### src/rtl/packet_lane_arbiter.sv
// Two-source packet arbiter feeding a single lane FIFO with an HS/LP mode tag per byte.
// Mode changes wait for the lane to drain; granted packets are never preempted.
module packet_lane_arbiter #(
  parameter int unsigned GAP_CYCLES = 4,
  parameter bit          PRIO_LP    = 1'b1
) (
  input  logic       clk,
  input  logic       rst_n,
  input  logic       arb_en,
  input  logic       src0_valid,
  input  logic       src0_last,
  input  logic [7:0] src0_data,
  output logic       src0_ready,
  input  logic       src1_valid,
  input  logic       src1_last,
  input  logic [7:0] src1_data,
  output logic       src1_ready,
  output logic [7:0] fifo_wdata,
  output logic       fifo_wmode_lp,
  output logic       fifo_write,
  input  logic       fifo_full,
  input  logic       fifo_empty,
  input  logic       lane_active,
  output logic [1:0] gnt,
  output logic       cur_mode_lp,
  output logic       pkt_done
);

  typedef enum logic [1:0] {StIdle, StDrain, StXfer, StGap} state_e;

  localparam logic [7:0] GapLoad = 8'(GAP_CYCLES);

  state_e     state_q, state_d;
  logic [1:0] gnt_q, gnt_d;
  logic       cur_mode_lp_q, cur_mode_lp_d;
  logic       pkt_done_q, pkt_done_d;
  logic [7:0] gap_cnt_q, gap_cnt_d;
  logic       last_gnt_q, last_gnt_d;  // 1 = src1 was granted last

  logic       win_lp;
  logic       sel_valid;
  logic       sel_last;
  logic [7:0] sel_data;

  // src1 is the LP source, so the winner index doubles as the winner's mode
  always_comb begin
    win_lp = src1_valid;
    if (!PRIO_LP && src0_valid && src1_valid) begin
      win_lp = ~last_gnt_q;
    end
  end

  always_comb begin
    sel_valid = gnt_q[1] ? src1_valid : src0_valid;
    sel_last  = gnt_q[1] ? src1_last  : src0_last;
    sel_data  = gnt_q[1] ? src1_data  : src0_data;
  end

  always_comb begin
    state_d       = state_q;
    gnt_d         = gnt_q;
    cur_mode_lp_d = cur_mode_lp_q;
    pkt_done_d    = 1'b0;
    gap_cnt_d     = gap_cnt_q;
    last_gnt_d    = last_gnt_q;
    src0_ready    = 1'b0;
    src1_ready    = 1'b0;
    fifo_write    = 1'b0;
    fifo_wdata    = 8'h00;
    fifo_wmode_lp = cur_mode_lp_q;

    unique case (state_q)
      StIdle: begin
        if (arb_en && (src0_valid || src1_valid)) begin
          gnt_d      = win_lp ? 2'b10 : 2'b01;
          last_gnt_d = win_lp;
          state_d    = (win_lp == cur_mode_lp_q) ? StXfer : StDrain;
        end
      end
      StDrain: begin
        if (fifo_empty && !lane_active) begin
          cur_mode_lp_d = gnt_q[1];
          state_d       = StXfer;
        end
      end
      StXfer: begin
        src0_ready = gnt_q[0] & ~fifo_full;
        src1_ready = gnt_q[1] & ~fifo_full;
        fifo_write = (src0_valid & src0_ready) | (src1_valid & src1_ready);
        fifo_wdata = sel_data;
        if (fifo_write && sel_last) begin
          gnt_d      = 2'b00;
          pkt_done_d = 1'b1;
          if (GapLoad == 8'd0) begin
            state_d = StIdle;
          end else begin
            state_d   = StGap;
            gap_cnt_d = GapLoad;
          end
        end
      end
      StGap: begin
        if (gap_cnt_q <= 8'd1) begin
          gap_cnt_d = 8'd0;
          state_d   = StIdle;
        end else begin
          gap_cnt_d = gap_cnt_q - 8'd1;
        end
      end
      default: state_d = StIdle;
    endcase
  end

  always_ff @(posedge clk or negedge rst_n) begin
    if (!rst_n) begin
      state_q       <= StIdle;
      gnt_q         <= 2'b00;
      cur_mode_lp_q <= 1'b0;
      pkt_done_q    <= 1'b0;
      gap_cnt_q     <= 8'd0;
      last_gnt_q    <= 1'b1;
    end else begin
      state_q       <= state_d;
      gnt_q         <= gnt_d;
      cur_mode_lp_q <= cur_mode_lp_d;
      pkt_done_q    <= pkt_done_d;
      gap_cnt_q     <= gap_cnt_d;
      last_gnt_q    <= last_gnt_d;
    end
  end

  assign gnt         = gnt_q;
  assign cur_mode_lp = cur_mode_lp_q;
  assign pkt_done    = pkt_done_q;

  // sel_valid is folded into fifo_write through the per-source ready terms
  logic unused_sel;
  assign unused_sel = sel_valid;

endmodule

### config.mk
export PLATFORM = ihp-sg13g2
export DESIGN_NAME = packet_lane_arbiter
export DESIGN_NICKNAME = d
export VERILOG_FILES = /design/src/rtl/packet_lane_arbiter.sv
export SDC_FILE = /design/constraint.sdc
export NUM_CORES = 1
export LEC_CHECK = 0
export BUFFER_PORTS_ARGS = -buffer_cell sg13g2_buf_2
export CAP_MARGIN = 20
export CORE_MARGIN = 20
export CORE_UTILIZATION = 40
export CTS_BUF_LIST = sg13g2_buf_4 sg13g2_buf_8
export CTS_CLUSTER_DIAMETER = 30
export CTS_CLUSTER_SIZE = 7
export DETAILED_ROUTE_END_ITERATION = 6
export PLACE_DENSITY_LB_ADDON = 0.1
export SYNTH_ARGS = -nofsm -noshare
export SYNTH_HDL_FRONTEND = slang
export SYNTH_SLANG_ARGS = --single-unit
### constraint.sdc
create_clock -name clk -period 2.3 [get_ports clk]
set_input_delay 0.46 -clock clk [delete_from_list [all_inputs] [get_ports clk]]
set_output_delay 0.46 -clock clk [all_outputs]
set_load 0.005 [all_outputs]
### ihp-sg13g2_excerpts/config.mk
# From ihp-sg13g2/config.mk (excerpt)
# A value set with ?= is a default, which the design's own settings replace.
export DONT_USE_CELLS += \
sg13g2_lgcp_1 \
sg13g2_sighold \
sg13g2_slgcp_1 \
sg13g2_dfrbp_2
export MIN_ROUTING_LAYER    ?= Metal2
export MAX_ROUTING_LAYER    ?= Metal5
### ihp-sg13g2_excerpts/tech.lef
# From ihp-sg13g2/lef/sg13g2_tech.lef (excerpt)
LAYER Metal1
  TYPE ROUTING ;
  DIRECTION HORIZONTAL ;
  PITCH 0.42 ;
  WIDTH 0.16 ;
END Metal1
LAYER Metal2
  TYPE ROUTING ;
  DIRECTION VERTICAL ;
  PITCH 0.48 ;
  WIDTH 0.20 ;
END Metal2
LAYER Metal3
  TYPE ROUTING ;
  DIRECTION HORIZONTAL ;
  PITCH 0.42 ;
  WIDTH 0.20 ;
END Metal3
LAYER Metal4
  TYPE ROUTING ;
  DIRECTION VERTICAL ;
  PITCH 0.48 ;
  WIDTH 0.20 ;
END Metal4
LAYER Metal5
  TYPE ROUTING ;
  DIRECTION HORIZONTAL ;
  PITCH 0.42 ;
  WIDTH 0.20 ;
END Metal5
# From ihp-sg13g2/lef/sg13g2_stdcell.lef (excerpt)
SITE CoreSite
  CLASS CORE ;
  SIZE 0.48 BY 3.78 ;
END CoreSite
### ihp-sg13g2_excerpts/setRC.tcl
# From ihp-sg13g2/setRC.tcl (excerpt)
# Resistance in kohm and capacitance in pF, per um of wire. Final timing uses extracted values instead.
set_layer_rc -layer Metal2 -resistance 2.53519E-03 -capacitance 1.69121E-04
set_layer_rc -layer Metal3 -resistance 1.54329E-03 -capacitance 1.82832E-04
set_layer_rc -layer Metal4 -resistance 6.31424E-04 -capacitance 1.66454E-04
set_layer_rc -layer Metal5 -resistance 6.84051E-04 -capacitance 8.57431E-05
set_wire_rc -signal -resistance 2.07259E-03 -capacitance 1.73072E-04
set_wire_rc -clock -resistance 2.48603E-03 -capacitance 1.44812E-04
### ihp-sg13g2_excerpts/cells.lib
/* Excerpt of the cell library that the flow read, with its values unchanged. Cells: for some kinds
   of gate, the type with the most instances after synthesis (run 1). It also covers part of the
   worst setup path after layout (run 1). Delay tables are given for some arcs of that path, cut to
   the rows and columns near its slews and loads. Of an arc's conditions, only those that set its
   delay on the path are kept. Everything else is left out. */
/* ihp-sg13g2/lib/sg13g2_stdcell_typ_1p20V_25C.lib */
library (sg13g2_stdcell_typ_1p20V_25C) {
  delay_model : table_lookup;
  capacitive_load_unit (1,pf);
  leakage_power_unit : "1pW";
  time_unit : "1ns";
  voltage_unit : "1V";
  nom_temperature : 25;
  nom_voltage : 1.2;
  operating_conditions (sg13g2_stdcell_typ_1p20V_25C) {
    process : 1;
    temperature : 25;
    voltage : 1.2;
  }
  lu_table_template (TIMING_DELAY_7x7ds1) {
    variable_1 : input_net_transition;
    variable_2 : total_output_net_capacitance;
  }
  cell (sg13g2_a21oi_1) {
    area : 9.072;
    cell_leakage_power : 114.477;
    pin (Y) {
      direction : "output";
      function : "!((A1*A2)+B1)";
      timing () {
        related_pin : "B1";
        timing_sense : negative_unate;
        timing_type : combinational;
        when : "(A1 * !A2)";
        cell_rise (TIMING_DELAY_7x7ds1) {
          index_1 ("0.0186, 0.0966, 0.174, 0.3294");
          index_2 ("0.001, 0.0234");
          values ( \
            "0.0442518, 0.177882", \
            "0.0714742, 0.213119", \
            "0.0880628, 0.246723", \
            "0.110441, 0.306734" \
          );
        }
      }
    }
    pin (A1) {
      direction : "input";
      capacitance : 0.00301392;
    }
    pin (A2) {
      direction : "input";
      capacitance : 0.00304949;
    }
    pin (B1) {
      direction : "input";
      capacitance : 0.00287829;
    }
  }
  cell (sg13g2_buf_1) {
    area : 7.2576;
    pin (X) {
      direction : "output";
      function : "A";
      timing () {
        related_pin : "A";
        timing_sense : positive_unate;
        timing_type : combinational;
        cell_fall (TIMING_DELAY_7x7ds1) {
          index_1 ("0.0966, 0.174");
          index_2 ("0.0234, 0.039, 0.0648");
          values ( \
            "0.142136, 0.177085, 0.234525", \
            "0.163464, 0.198522, 0.256115" \
          );
        }
      }
    }
    pin (A) {
      direction : "input";
      capacitance : 0.00226339;
    }
  }
  cell (sg13g2_buf_2) {
    area : 9.072;
    pin (X) {
      direction : "output";
      function : "A";
      timing () {
        related_pin : "A";
        timing_sense : positive_unate;
        timing_type : combinational;
        cell_rise (TIMING_DELAY_7x7ds1) {
          index_1 ("0.0186, 0.0966");
          index_2 ("0.001, 0.0468");
          values ( \
            "0.0560683, 0.126202", \
            "0.0935084, 0.164723" \
          );
        }
      }
    }
    pin (A) {
      direction : "input";
      capacitance : 0.00261926;
    }
  }
  cell (sg13g2_dfrbpq_1) {
    area : 48.9888;
    cell_leakage_power : 510.516;
    pin (Q) {
      direction : "output";
      function : "IQ";
      timing () {
        related_pin : "CLK";
        timing_sense : non_unate;
        timing_type : rising_edge;
        cell_fall (TIMING_DELAY_7x7ds1) {
          index_1 ("0.0186, 0.0966");
          index_2 ("0.001, 0.0234, 0.039");
          values ( \
            "0.154285, 0.209118, 0.243731", \
            "0.191894, 0.246853, 0.281603" \
          );
        }
      }
    }
    pin (CLK) {
      direction : "input";
      capacitance : 0.00276968;
    }
    pin (D) {
      direction : "input";
      capacitance : 0.00141962;
    }
    pin (RESET_B) {
      direction : "input";
      capacitance : 0.00508666;
    }
    ff (IQ,IQN) {
      clear : "RESET_B'";
      clocked_on : "CLK";
      next_state : "D";
    }
  }
  cell (sg13g2_inv_1) {
    area : 5.4432;
    pin (Y) {
      direction : "output";
      function : "!(A)";
      timing () {
        related_pin : "A";
        timing_sense : negative_unate;
        timing_type : combinational;
        cell_rise (TIMING_DELAY_7x7ds1) {
          index_1 ("0.0186, 0.0966, 0.174");
          index_2 ("0.001, 0.0234");
          values ( \
            "0.0205647, 0.0848969", \
            "0.0398334, 0.127379", \
            "0.0494593, 0.16103" \
          );
        }
      }
    }
    pin (A) {
      direction : "input";
      capacitance : 0.00286745;
    }
  }
  cell (sg13g2_nand2_1) {
    area : 7.2576;
    cell_leakage_power : 81.2456;
    pin (Y) {
      direction : "output";
      function : "!(A*B)";
      timing () {
        related_pin : "A";
        timing_sense : negative_unate;
        timing_type : combinational;
        cell_fall (TIMING_DELAY_7x7ds1) {
          index_1 ("0.0186, 0.0966, 0.174");
          index_2 ("0.001, 0.0234");
          values ( \
            "0.0301493, 0.124142", \
            "0.0529312, 0.165599", \
            "0.0657727, 0.201198" \
          );
        }
      }
    }
    pin (A) {
      direction : "input";
      capacitance : 0.00288593;
    }
    pin (B) {
      direction : "input";
      capacitance : 0.00297812;
    }
  }
  cell (sg13g2_o21ai_1) {
    area : 9.072;
    cell_leakage_power : 126.64;
    pin (Y) {
      direction : "output";
      function : "!((A1+A2)*B1)";
    }
    pin (A1) {
      direction : "input";
      capacitance : 0.00337155;
    }
    pin (A2) {
      direction : "input";
      capacitance : 0.0033406;
    }
    pin (B1) {
      direction : "input";
      capacitance : 0.00320963;
    }
  }
}
# Cells and area after synthesis (run 1), for the excerpt's cell types
synth_cell_usage:
  columns: ["cell_type", "count", "area_um2"]
  rows:
  - ["a21oi_1", 19, 172.4]
  - ["o21ai_1", 16, 145.2]
  - ["dfrbpq_1", 14, 685.8]
  - ["nand2_1", 14, 101.6]
  - ["inv_1", 11, 59.9]
  - ["buf_1", 4, 29.0]
  - ["buf_2", 2, 18.1]
  - ["types not in the excerpt (13)", 45, 488.0]
  - ["all cells", 125, 1700.0]

# Cell delays on the worst setup path of the routed design (run 1)
# Loads are pin plus wire capacitance. Wire resistance can move a delay away from a plain table lookup.
layout_launch:
  path_kind: "register -> output"
  launch_clk_at_ns: 0.1679
layout_path_arcs:
  columns: ["cell_type", "pins", "edges", "input_wire_delay_ns", "input_transition_ns", "output_load_pF", "cell_delay_ns", "t_out_ns"]
  rows:
  - ["dfrbpq_1", "CLK->Q", "rise->fall", 0.0000, 0.0430, 0.0366, 0.2498, 0.4177]
  - ["inv_1", "A->Y", "fall->rise", 0.0008, 0.1176, 0.0111, 0.0850, 0.5035]
  - ["nand2_1", "A->Y", "rise->fall", 0.0001, 0.0691, 0.0170, 0.1207, 0.6243]
  - ["buf_1", "A->X", "fall->fall", 0.0002, 0.1121, 0.0339, 0.1698, 0.7943]
  - ["a21oi_1", "B1->Y", "fall->rise", 0.0002, 0.1110, 0.0043, 0.0960, 0.8906]
  - ["buf_2", "A->X", "rise->rise", 0.0000, 0.0755, 0.0093, 0.0962, 0.9868]
layout_path_end:
  arrival_ns: 0.9869
  required_time_ns: 1.8400
  setup_slack_ns: 0.8531

==> impl_metrics.json, run 1 <==
{
  "reg2reg_depth": 5,
  "antenna_found_initial": 0,
  "final_common_cell": "buf_2",
  "holdPathStages": 2,
  "fp.coreArea_um2": 3920,
  "drv_fanout": 0,
  "drc_errors": 0,
  "drv_cap": 0,
  "place_congestion": 0.610,
  "min_path_type": "flip-flop to flip-flop",
  "finalSetupTns_ps": 0,
  "p_leak_nw": 122,
  "relSlewSlack": 0.885,
  "clockBufferDepth": 2,
  "cts_hold_buf": 0,
  "drt-pass1-iter-count": 4,
  "worstMarginPinSlew_ps": 289,
  "start_kind": "flip-flop",
  "ys_ff_latch": 14,
  "fmax_mhz": 691,
  "fillers": 235,
  "cts_root_buf": "buf_4",
  "cts_setup_buffers": 0,
  "power.density_nw_per_um2": 538,
  "wl_per_cell_um": 21.8,
  "cp.arrival_ps": 990,
  "htreeDepth": 1,
  "slew_viol_final": 0,
  "io_pins": 42,
  "synth_cells": 125,
  "cts_buffers": 3,
  "clock_skew_ps": 4.88,
  "most-common-layout-cells": "41 x buf_2, 19 x a21oi_1, 16 x o21ai_1",
  "hold_violations": 0,
  "final_util": 0.539,
  "seq_area_frac_synth": 0.403,
  "grt_start_max_net_pins": 9,
  "dpl.hpwl_um": 3140,
  "finalSetupViolations": 0,
  "ctsResizeCount": 0,
  "grt_overflow": 0,
  "start_util": 0.434,
  "placementRows": 16,
  "cts_tree": "built",
  "die_x_um": 105,
  "rsz0062_at_grt": "false",
  "cts_sinks": 14,
  "irDropWorstVdd_mv": 3.72,
  "syn_nets": 151,
  "grt_use_total": 0.0473,
  "clkLatencyLatePin_ps": 170,
  "critPathRequiredTime_ps": 1840,
  "worst-path-max-fanout": 8,
  "wl_um": 3690,
  "syn_area_per_cell_um2": 13.6,
  "fin_crit_ps": 1450,
  "area_delta_synth_final_pct": 24.2,
  "die-area_um2": 11100,
  "io_buffers": 41,
  "drtAntennaViolNets": 0,
  "diodes": 0,
  "drive_gt1_frac": 0.266,
  "status": "complete, no violations",
  "dr.first_iter.drc_count": 21,
  "nWellTaps": 0,
  "endpoint_kind": "output pin",
  "criticalPathCategory": "flip-flop to output pin",
  "finalCritPeriodShare": 0.629,
  "yosysWarnings": 1,
  "grt_pass1_wl_um": 5880,
  "chipHeight_um": 105,
  "clk_pin_slew_ps": 40,
  "vias": 954,
  "yosysUniqueCellTypes": 20,
  "syn-cell-area_um2": 1700,
  "avgViaCountPerCell": 5.64,
  "num-nets-final": 197,
  "grt_pass1_vias": 996
}
[flip-flops by register name (all words and copies together) (netlist names)]
name and flops:
state_q 2, cur_mode_lp 1, pkt_done 1, gap_cnt_q 8
gnt 2
[logic make-up (layout without fill, tap and decap cells)]
| group | Yosys count | in the layout | synth area share |
|---|---|---|---|
| flops | 14 | 14 | 0.403 |
| mux | 4 | 4 | 0.0427 |
| simple gates | 47 | 47 | 0.245 |
| buf+inv | 17 | 61 | 0.0630 |
| compound gates | 43 | 43 | 0.245 |
[per-layer routing]
metal,share of wire,wire length (um),track usage,up-vias
Metal5,0,0,0,-
Metal4,0.0051,19,0,0
Metal3,0.52,1910,0.0883,4
Metal1,-,-,-,528
Metal2,0.48,1760,0.102,422
[worst max-delay path: stages (launching register included)]
cell,delay (ps)
dfrbpq_1,250
inv_1,80
nand2_1,120
buf_1,170
a21oi_1,100
buf_2,100
[layout make-up]
cell class              instances  area [um^2]  area share
clock buffers                   3         43.5      0.0206
inverters                      11         59.9      0.0284
multi-input cells              94          907       0.430
flip-flops and latches         14          686       0.325
repair buffers                 47          415       0.197
[stage by stage]
| step | worst slack, ps | std cells | total power [mW] | instance area [um^2] | hold slack, ps |
|---|---|---|---|---|---|
| final | 853 | 169 | 1.14 | 2110 | 273 |
| after detailed placement | 998 | 166 | 1.05 | 2070 | 264 |
| after global placement | 997 | 166 | 1.04 | 2070 | 259 |
| after CTS | 846 | 169 | 1.14 | 2110 | 277 |
| after floorplan | 1160 | 125 | 0.870 | 1700 | 246 |
| after global routing | 752 | 169 | 1.21 | 2110 | 303 |
[power by group]
group | total, mW | switching [mW] | internal, mW
Clock | 0.0935 | 0.0453 | 0.0481
Combinational | 0.493 | 0.260 | 0.233
Sequential | 0.548 | 0.0743 | 0.474
Total | 1.14 | 0.380 | 0.756
[final timing paths]
path / startpoint / end / slack (ps)
worst max-delay path: state_q[0]$_DFFE_PN0P_ / fifo_wdata[2] / 850
worst min-delay path: gap_cnt_q[7]$_DFFE_PN0P_ / gap_cnt_q[7]$_DFFE_PN0P_ / 270
worst max register to register: gnt[1]$_DFFE_PN0P_ / gnt[0]$_DFFE_PN0P_ / 1160
worst min register to register: gap_cnt_q[7]$_DFFE_PN0P_ / gap_cnt_q[7]$_DFFE_PN0P_ / 270
max in group asynchronous: rst_n / gap_cnt_q[7]$_DFFE_PN0P_ / 1490
min in group asynchronous: rst_n / cur_mode_lp$_DFFE_PN0P_ / 520
[synth_stat cells, drive strengths merged]
cell,instances,area (um^2)
mux2,4,72.6
nand2,14,102
nor2,6,43.5
a22oi,2,21.7
dfrbpq,14,686
a21oi,19,172
nor3,3,27.2
and3,1,12.7
and2,6,54.4
a21o,5,63.5
buf,6,47.2
o21ai,16,145
nor4,4,54.4
nand2b,11,99.8
or2,1,9.07
inv,11,59.9
a221oi,1,14.5
or4,1,14.5
(Power assumes the default switching activity.)
==> run 2: changes to the inputs <==
Clock period 2.3 ns to 1.2 ns, I/O delays scaled along.
==> run 2 against run 1 <==
- sequential power increased by 88%
- design area up 1.0%
- non-clock buffer count is 2 higher
- power rose by 96%
- worst hold slack better by 5.9 ps
- critical path depth decreased by 1
- critical endpoint is now fifo_write
- utilization is 0.56 points higher
- highest routed layer unchanged
- count of clock-buffer cells in the layout unchanged
- sequential cell count unchanged
- largest cell class unchanged
- first-iteration DRC count up 62%
==> impl_metrics.json, run 2 (same netlist as run 1, synthesis figures left out) <==
{
  "htreeDepth": 1,
  "cp_top_family": "buffers and inverters",
  "dr.first_iter.drc_count": 34,
  "pwr-share-comb": 0.452,
  "cts_sinks": 14,
  "die_x_um": 105,
  "r2r-start": "gap_cnt_q[2]$_DFFE_PN0P_",
  "worstMarginPinSlew_ps": 306,
  "irDropWorstVdd_mv": 5.31,
  "largest_reg_flops": 8,
  "clockBufferDepth": 2,
  "rsz0062_at_grt": "false",
  "drv_cap": 0,
  "grt_overflow": 0,
  "power.density_nw_per_um2": 1040,
  "final_util": 0.544,
  "post-place-ws_ps": 160,
  "fillers": 241,
  "avgViaCountPerCell": 5.73,
  "drt-pass1-iter-count": 4,
  "swShare": 0.342,
  "start_util": 0.434,
  "grt_start_max_net_pins": 9,
  "io_pins": 42,
  "cts_hold_buf": 0,
  "grt_use_total": 0.0513,
  "fin_ws_ps": 93.9,
  "finalSetupTns_ps": 0,
  "die-area_um2": 11100,
  "p_int_mw": 1.46,
  "io_buffers": 41,
  "max_stage_delay_ps": 240,
  "p_leak_nw": 121,
  "power_mw": 2.22,
  "num-nets-final": 199,
  "nWellTaps": 0,
  "dpl.hpwl_um": 3310,
  "drc_errors": 0,
  "finalSetupViolations": 0,
  "fin_crit_ps": 1110,
  "multi_input_area_um2": 911,
  "area_delta_synth_final_pct": 25.5,
  "seqCellArea_um2": 686,
  "final_cell_area_um2": 2130,
  "clk_pin_slew_ps": 50,
  "whs_endpoint": "gap_cnt_q[7]$_DFFE_PN0P_",
  "vias": 980,
  "diodes": 0,
  "drive_gt1_frac": 0.281,
  "min_path_type": "flip-flop to flip-flop",
  "holdPathStages": 2,
  "place_congestion": 0.598,
  "criticalPathCategory": "flip-flop to output pin",
  "final_common_cell": "buf_2",
  "hold_violations": 0,
  "placed_cell_area_um2": 2080,
  "endpoint_kind": "output pin",
  "reg2reg_depth": 3,
  "status": "complete, no violations",
  "placementRows": 16,
  "antenna_found_initial": 0,
  "grt_pass1_wl_um": 6130,
  "cts_tree": "built",
  "min-delay-start": "gap_cnt_q[7]$_DFFE_PN0P_",
  "r2r_slack_ps": 170,
  "clock_skew_ps": 3.19,
  "drv_fanout": 0,
  "slowest_stage": "dfrbpq_1",
  "p_switching_mw": 0.760,
  "clkLatencyLatePin_ps": 180,
  "seqPwrFrac": 0.462,
  "start_kind": "flip-flop",
  "fp.coreArea_um2": 3920,
  "wl_per_cell_um": 23.3,
  "critPathRequiredTime_ps": 960,
  "cts_root_buf": "buf_4",
  "cp.arrival_ps": 870,
  "most-common-layout-cells": "43 x buf_2, 19 x a21oi_1, 16 x o21ai_1",
  "drtAntennaViolNets": 0,
  "r2r-end": "gap_cnt_q[0]$_DFFE_PN0P_",
  "finalCritPeriodShare": 0.922,
  "slew_viol_final": 0,
  "cts_buffers": 3,
  "chipHeight_um": 105,
  "grt_pass1_vias": 1009,
  "cp_num_buf_inv": 2,
  "crit_chain": "buf_1 > a22oi_1 > nor3_1 > buf_2",
  "wl_um": 3990,
  "worst-path-max-fanout": 7,
  "pwr-share-clk": 0.086,
  "relSlewSlack": 0.878,
  "top_register": "gap_cnt_q",
  "fmax_mhz": 904
}
[run 2: cell count changes in the layout (fill, tap and decap cells not counted), sizes merged]
cell and delta:
buf +2
[run 2: per-layer routing]
metal   track usage  routed length, um  up-vias
Metal4            0                 60        0
Metal2        0.114               1920      434
Metal1            -                  -      535
Metal5            0                  0        -
Metal3       0.0933               2010       11
[run 2: through the flow]
step,hold WS [ps],std cells
detailed placement,264,168
floorplan,246,125
finish,279,171
CTS,280,171
global placement,261,168
global route,292,171
[run 2: repair_timing]
action                                  CTS  global route
setup buffers                             0             0
gates resized for setup                   0             2
hold endpoints to repair                  0             0
endpoints found under the setup margin    0             8
[run 2: area by class of cell]
| class | instances | share of cell area |
|---|---|---|
| multi-input cells | 94 | 0.427 |
| flip-flops and latches | 14 | 0.321 |
| repair buffers | 49 | 0.203 |
| inverters | 11 | 0.0281 |
| clock buffers | 3 | 0.0204 |
[run 2: tightest hold or removal path, cell delays in order (launching register included)]
cell and delay [ps]:
dfrbpq_1 190, inv_1 40, a21oi_1 30
[run 2: power by group through the flow]
stage	clock, mW	combinational, mW	sequential [mW]
5_1_grt	0.211	1.12	1.05
3_5_place_dp	0	0.994	1.03
2_1_floorplan	0	0.669	0.999
3_3_place_gp	0	0.969	1.04
6_report	0.191	1.00	1.03
4_1_cts	0.196	0.996	1.03
[run 2: how the worst max path moves through the flow]
stage / start / slack [ps] / depth (start not counted) / to
after CTS: state_q[0]$_DFFE_PN0P_ / 40 / 5 / fifo_wdata[1]
after global placement: gap_cnt_q[2]$_DFFE_PN0P_ / 180 / 3 / gap_cnt_q[0]$_DFFE_PN0P_
after global routing: gnt[1]$_DFFE_PN0P_ / 20 / 4 / fifo_write
after detailed placement: gap_cnt_q[2]$_DFFE_PN0P_ / 160 / 3 / gap_cnt_q[0]$_DFFE_PN0P_
final: gnt[1]$_DFFE_PN0P_ / 90 / 4 / fifo_write
after floorplan: state_q[0]$_DFFE_PN0P_ / 280 / 6 / src0_ready
==> run 3: changes to the inputs <==
Settings changed: SETUP_SLACK_MARGIN set to 0.5.
==> run 3 against run 2 <==
- combinational power up 43%
- register-to-register slack about the same
- sequential power up 5%
- critical path depth up 1
- cell count up 8.2%
- worst hold slack better by 12 ps
- sequential share of layout area down 4.1 points
- non-clock buffer count up 13
- critical path type unchanged
==> impl_metrics.json, run 3 (same netlist as run 1, synthesis figures left out) <==
{
  "relSlewSlack": 0.900,
  "nWellTaps": 0,
  "power_mw": 2.69,
  "worst-path-max-fanout": 8,
  "r2r-start": "gnt[1]$_DFFE_PN0P_",
  "drv_cap": 0,
  "worstMarginPinSlew_ps": 250,
  "slowest_stage": "dfrbpq_2",
  "drtAntennaViolNets": 0,
  "num-nets-final": 212,
  "grt_use_total": 0.0565,
  "wl_metal2_um": 2520,
  "fillers": 217,
  "irDropWorstVdd_mv": 5.57,
  "clockBufferDepth": 2,
  "multi_input_area_um2": 1010,
  "grt_start_max_net_pins": 9,
  "r2r_slack_ps": 170,
  "clk_pin_slew_ps": 50,
  "cts_buffers": 3,
  "cts_root_buf": "buf_4",
  "critPathRequiredTime_ps": 960,
  "dpl.hpwl_um": 3320,
  "place_congestion": 0.483,
  "placementRows": 16,
  "highest_layer": "Metal4",
  "cp.arrival_ps": 800,
  "cts_tree": "built",
  "area_delta_synth_final_pct": 46.7,
  "start_kind": "flip-flop",
  "power.density_nw_per_um2": 1080,
  "avgViaCountPerCell": 5.73,
  "io_buffers": 41,
  "top_register": "gap_cnt_q",
  "die-area_um2": 11100,
  "chipHeight_um": 105,
  "r2r-end": "gap_cnt_q[0]$_DFFE_PN0P_",
  "drt-pass1-iter-count": 4,
  "die_x_um": 105,
  "drive_gt1_frac": 0.454,
  "placed_cell_area_um2": 2150,
  "fin_crit_ps": 1040,
  "diodes": 0,
  "htreeDepth": 1,
  "post-place-ws_ps": 161,
  "crit_chain": "buf_8 > buf_16 > nand2b_1 > a21oi_2 > buf_2",
  "dr.first_iter.drc_count": 71,
  "grt_pass1_vias": 1051,
  "largest_reg_flops": 8,
  "hold_violations": 0,
  "finalCritPeriodShare": 0.869,
  "antenna_found_initial": 0,
  "most-common-layout-cells": "46 x buf_2, 16 x o21ai_1, 11 x nand2_1, 11 x nand2b_1, 11 x a21oi_1",
  "io_pins": 42,
  "criticalPathCategory": "flip-flop to output pin",
  "finalSetupTns_ps": 0,
  "cts_sinks": 14,
  "grt_pass1_wl_um": 6650,
  "rsz0062_at_grt": "true",
  "fp.coreArea_um2": 3920,
  "fmax_mhz": 959,
  "max_stage_delay_ps": 210,
  "finalSetupViolations": 0,
  "drc_errors": 0,
  "start_util": 0.434,
  "wl_per_cell_um": 23.4,
  "drv_fanout": 0,
  "slew_viol_final": 0,
  "final_common_cell": "buf_2",
  "reg2reg_depth": 6,
  "vias": 1060,
  "wl_um": 4340,
  "p_leak_nw": 105,
  "endpoint_kind": "output pin",
  "grt_overflow": 0,
  "min_path_type": "input pin to async pin",
  "clock_skew_ps": 0.341,
  "final_cell_area_um2": 2490,
  "seqCellArea_um2": 699,
  "clkLatencyLatePin_ps": 170,
  "wl_metal3_um": 1650,
  "status": "complete, no violations",
  "fin_ws_ps": 158,
  "wl_metal4_um": 173
}
[run 3: changes by cell type in the layout (fill, tap and decap cells not counted), moves of 3 or more]
cell      previous run  this run
buf_2               43        46
buf_1                6         9
buf_8                0         6
nor3_2               0         3
dfrbpq_2             0         7
a21oi_2              0         8
a21oi_1             19        11
nor3_1               3         0
dfrbpq_1            14         7
[run 3: stage by stage]
stage                     std cells  utilization  hold slack, ps
after global routing            185        0.637             293
after global placement          167        0.548             272
after CTS                       180        0.613             278
after detailed placement        167        0.548             265
final                           185        0.637             291
after floorplan                 125            -             246
[run 3: what timing repair did]
item,4_1_cts,5_1_grt
hold buffers,0,0
setup buffers,9,5
resized for setup,19,11
pin swaps,9,7
setup endpoints to repair,29,30
[run 3: worst max-delay path, delay by kind of cell (launching register included)]
kind,cells,cell delay (ps)
buffers and inverters,3,250
AO/OA/AOI/OAI,1,70
flip-flops,1,210
AND/OR/NAND/NOR,1,90
[run 3: where the power goes]
group          total, mW  switching, mW  internal, mW
clock              0.185         0.0906        0.0947
sequential          1.08          0.148         0.927
combinational       1.43          0.666         0.760
total               2.69          0.905          1.78
[run 3: worst max-delay path by stage]
| stage | endpoint | slack (ps) | start | cells past startpoint |
|---|---|---|---|---|
| floorplan | gnt[0]$_DFFE_PN0P_ | 310 | src0_last | 4 |
| global placement | gap_cnt_q[0]$_DFFE_PN0P_ | 200 | src1_valid | 6 |
| detailed placement | gap_cnt_q[0]$_DFFE_PN0P_ | 160 | src1_valid | 6 |
| CTS | src1_ready | 160 | state_q[0]$_DFFE_PN0P_ | 6 |
| global route | fifo_wdata[5] | 110 | gnt[1]$_DFFE_PN0P_ | 5 |
| finish | fifo_wdata[5] | 160 | gnt[1]$_DFFE_PN0P_ | 5 |
[run 3: cell type report]
type / instances / area share
multi-input cells: 94 / 0.405
flip-flops and latches: 14 / 0.280
repair buffers: 62 / 0.268
inverters: 11 / 0.0269
clock buffers: 3 / 0.0175
clock inverters: 1 / 0.00218
[run 3: routing by layer]
metal	GRT usage	vias up
Metal1	-	560
Metal2	0.160	459
Metal3	0.0777	41
Metal4	0	0
Metal5	0	-
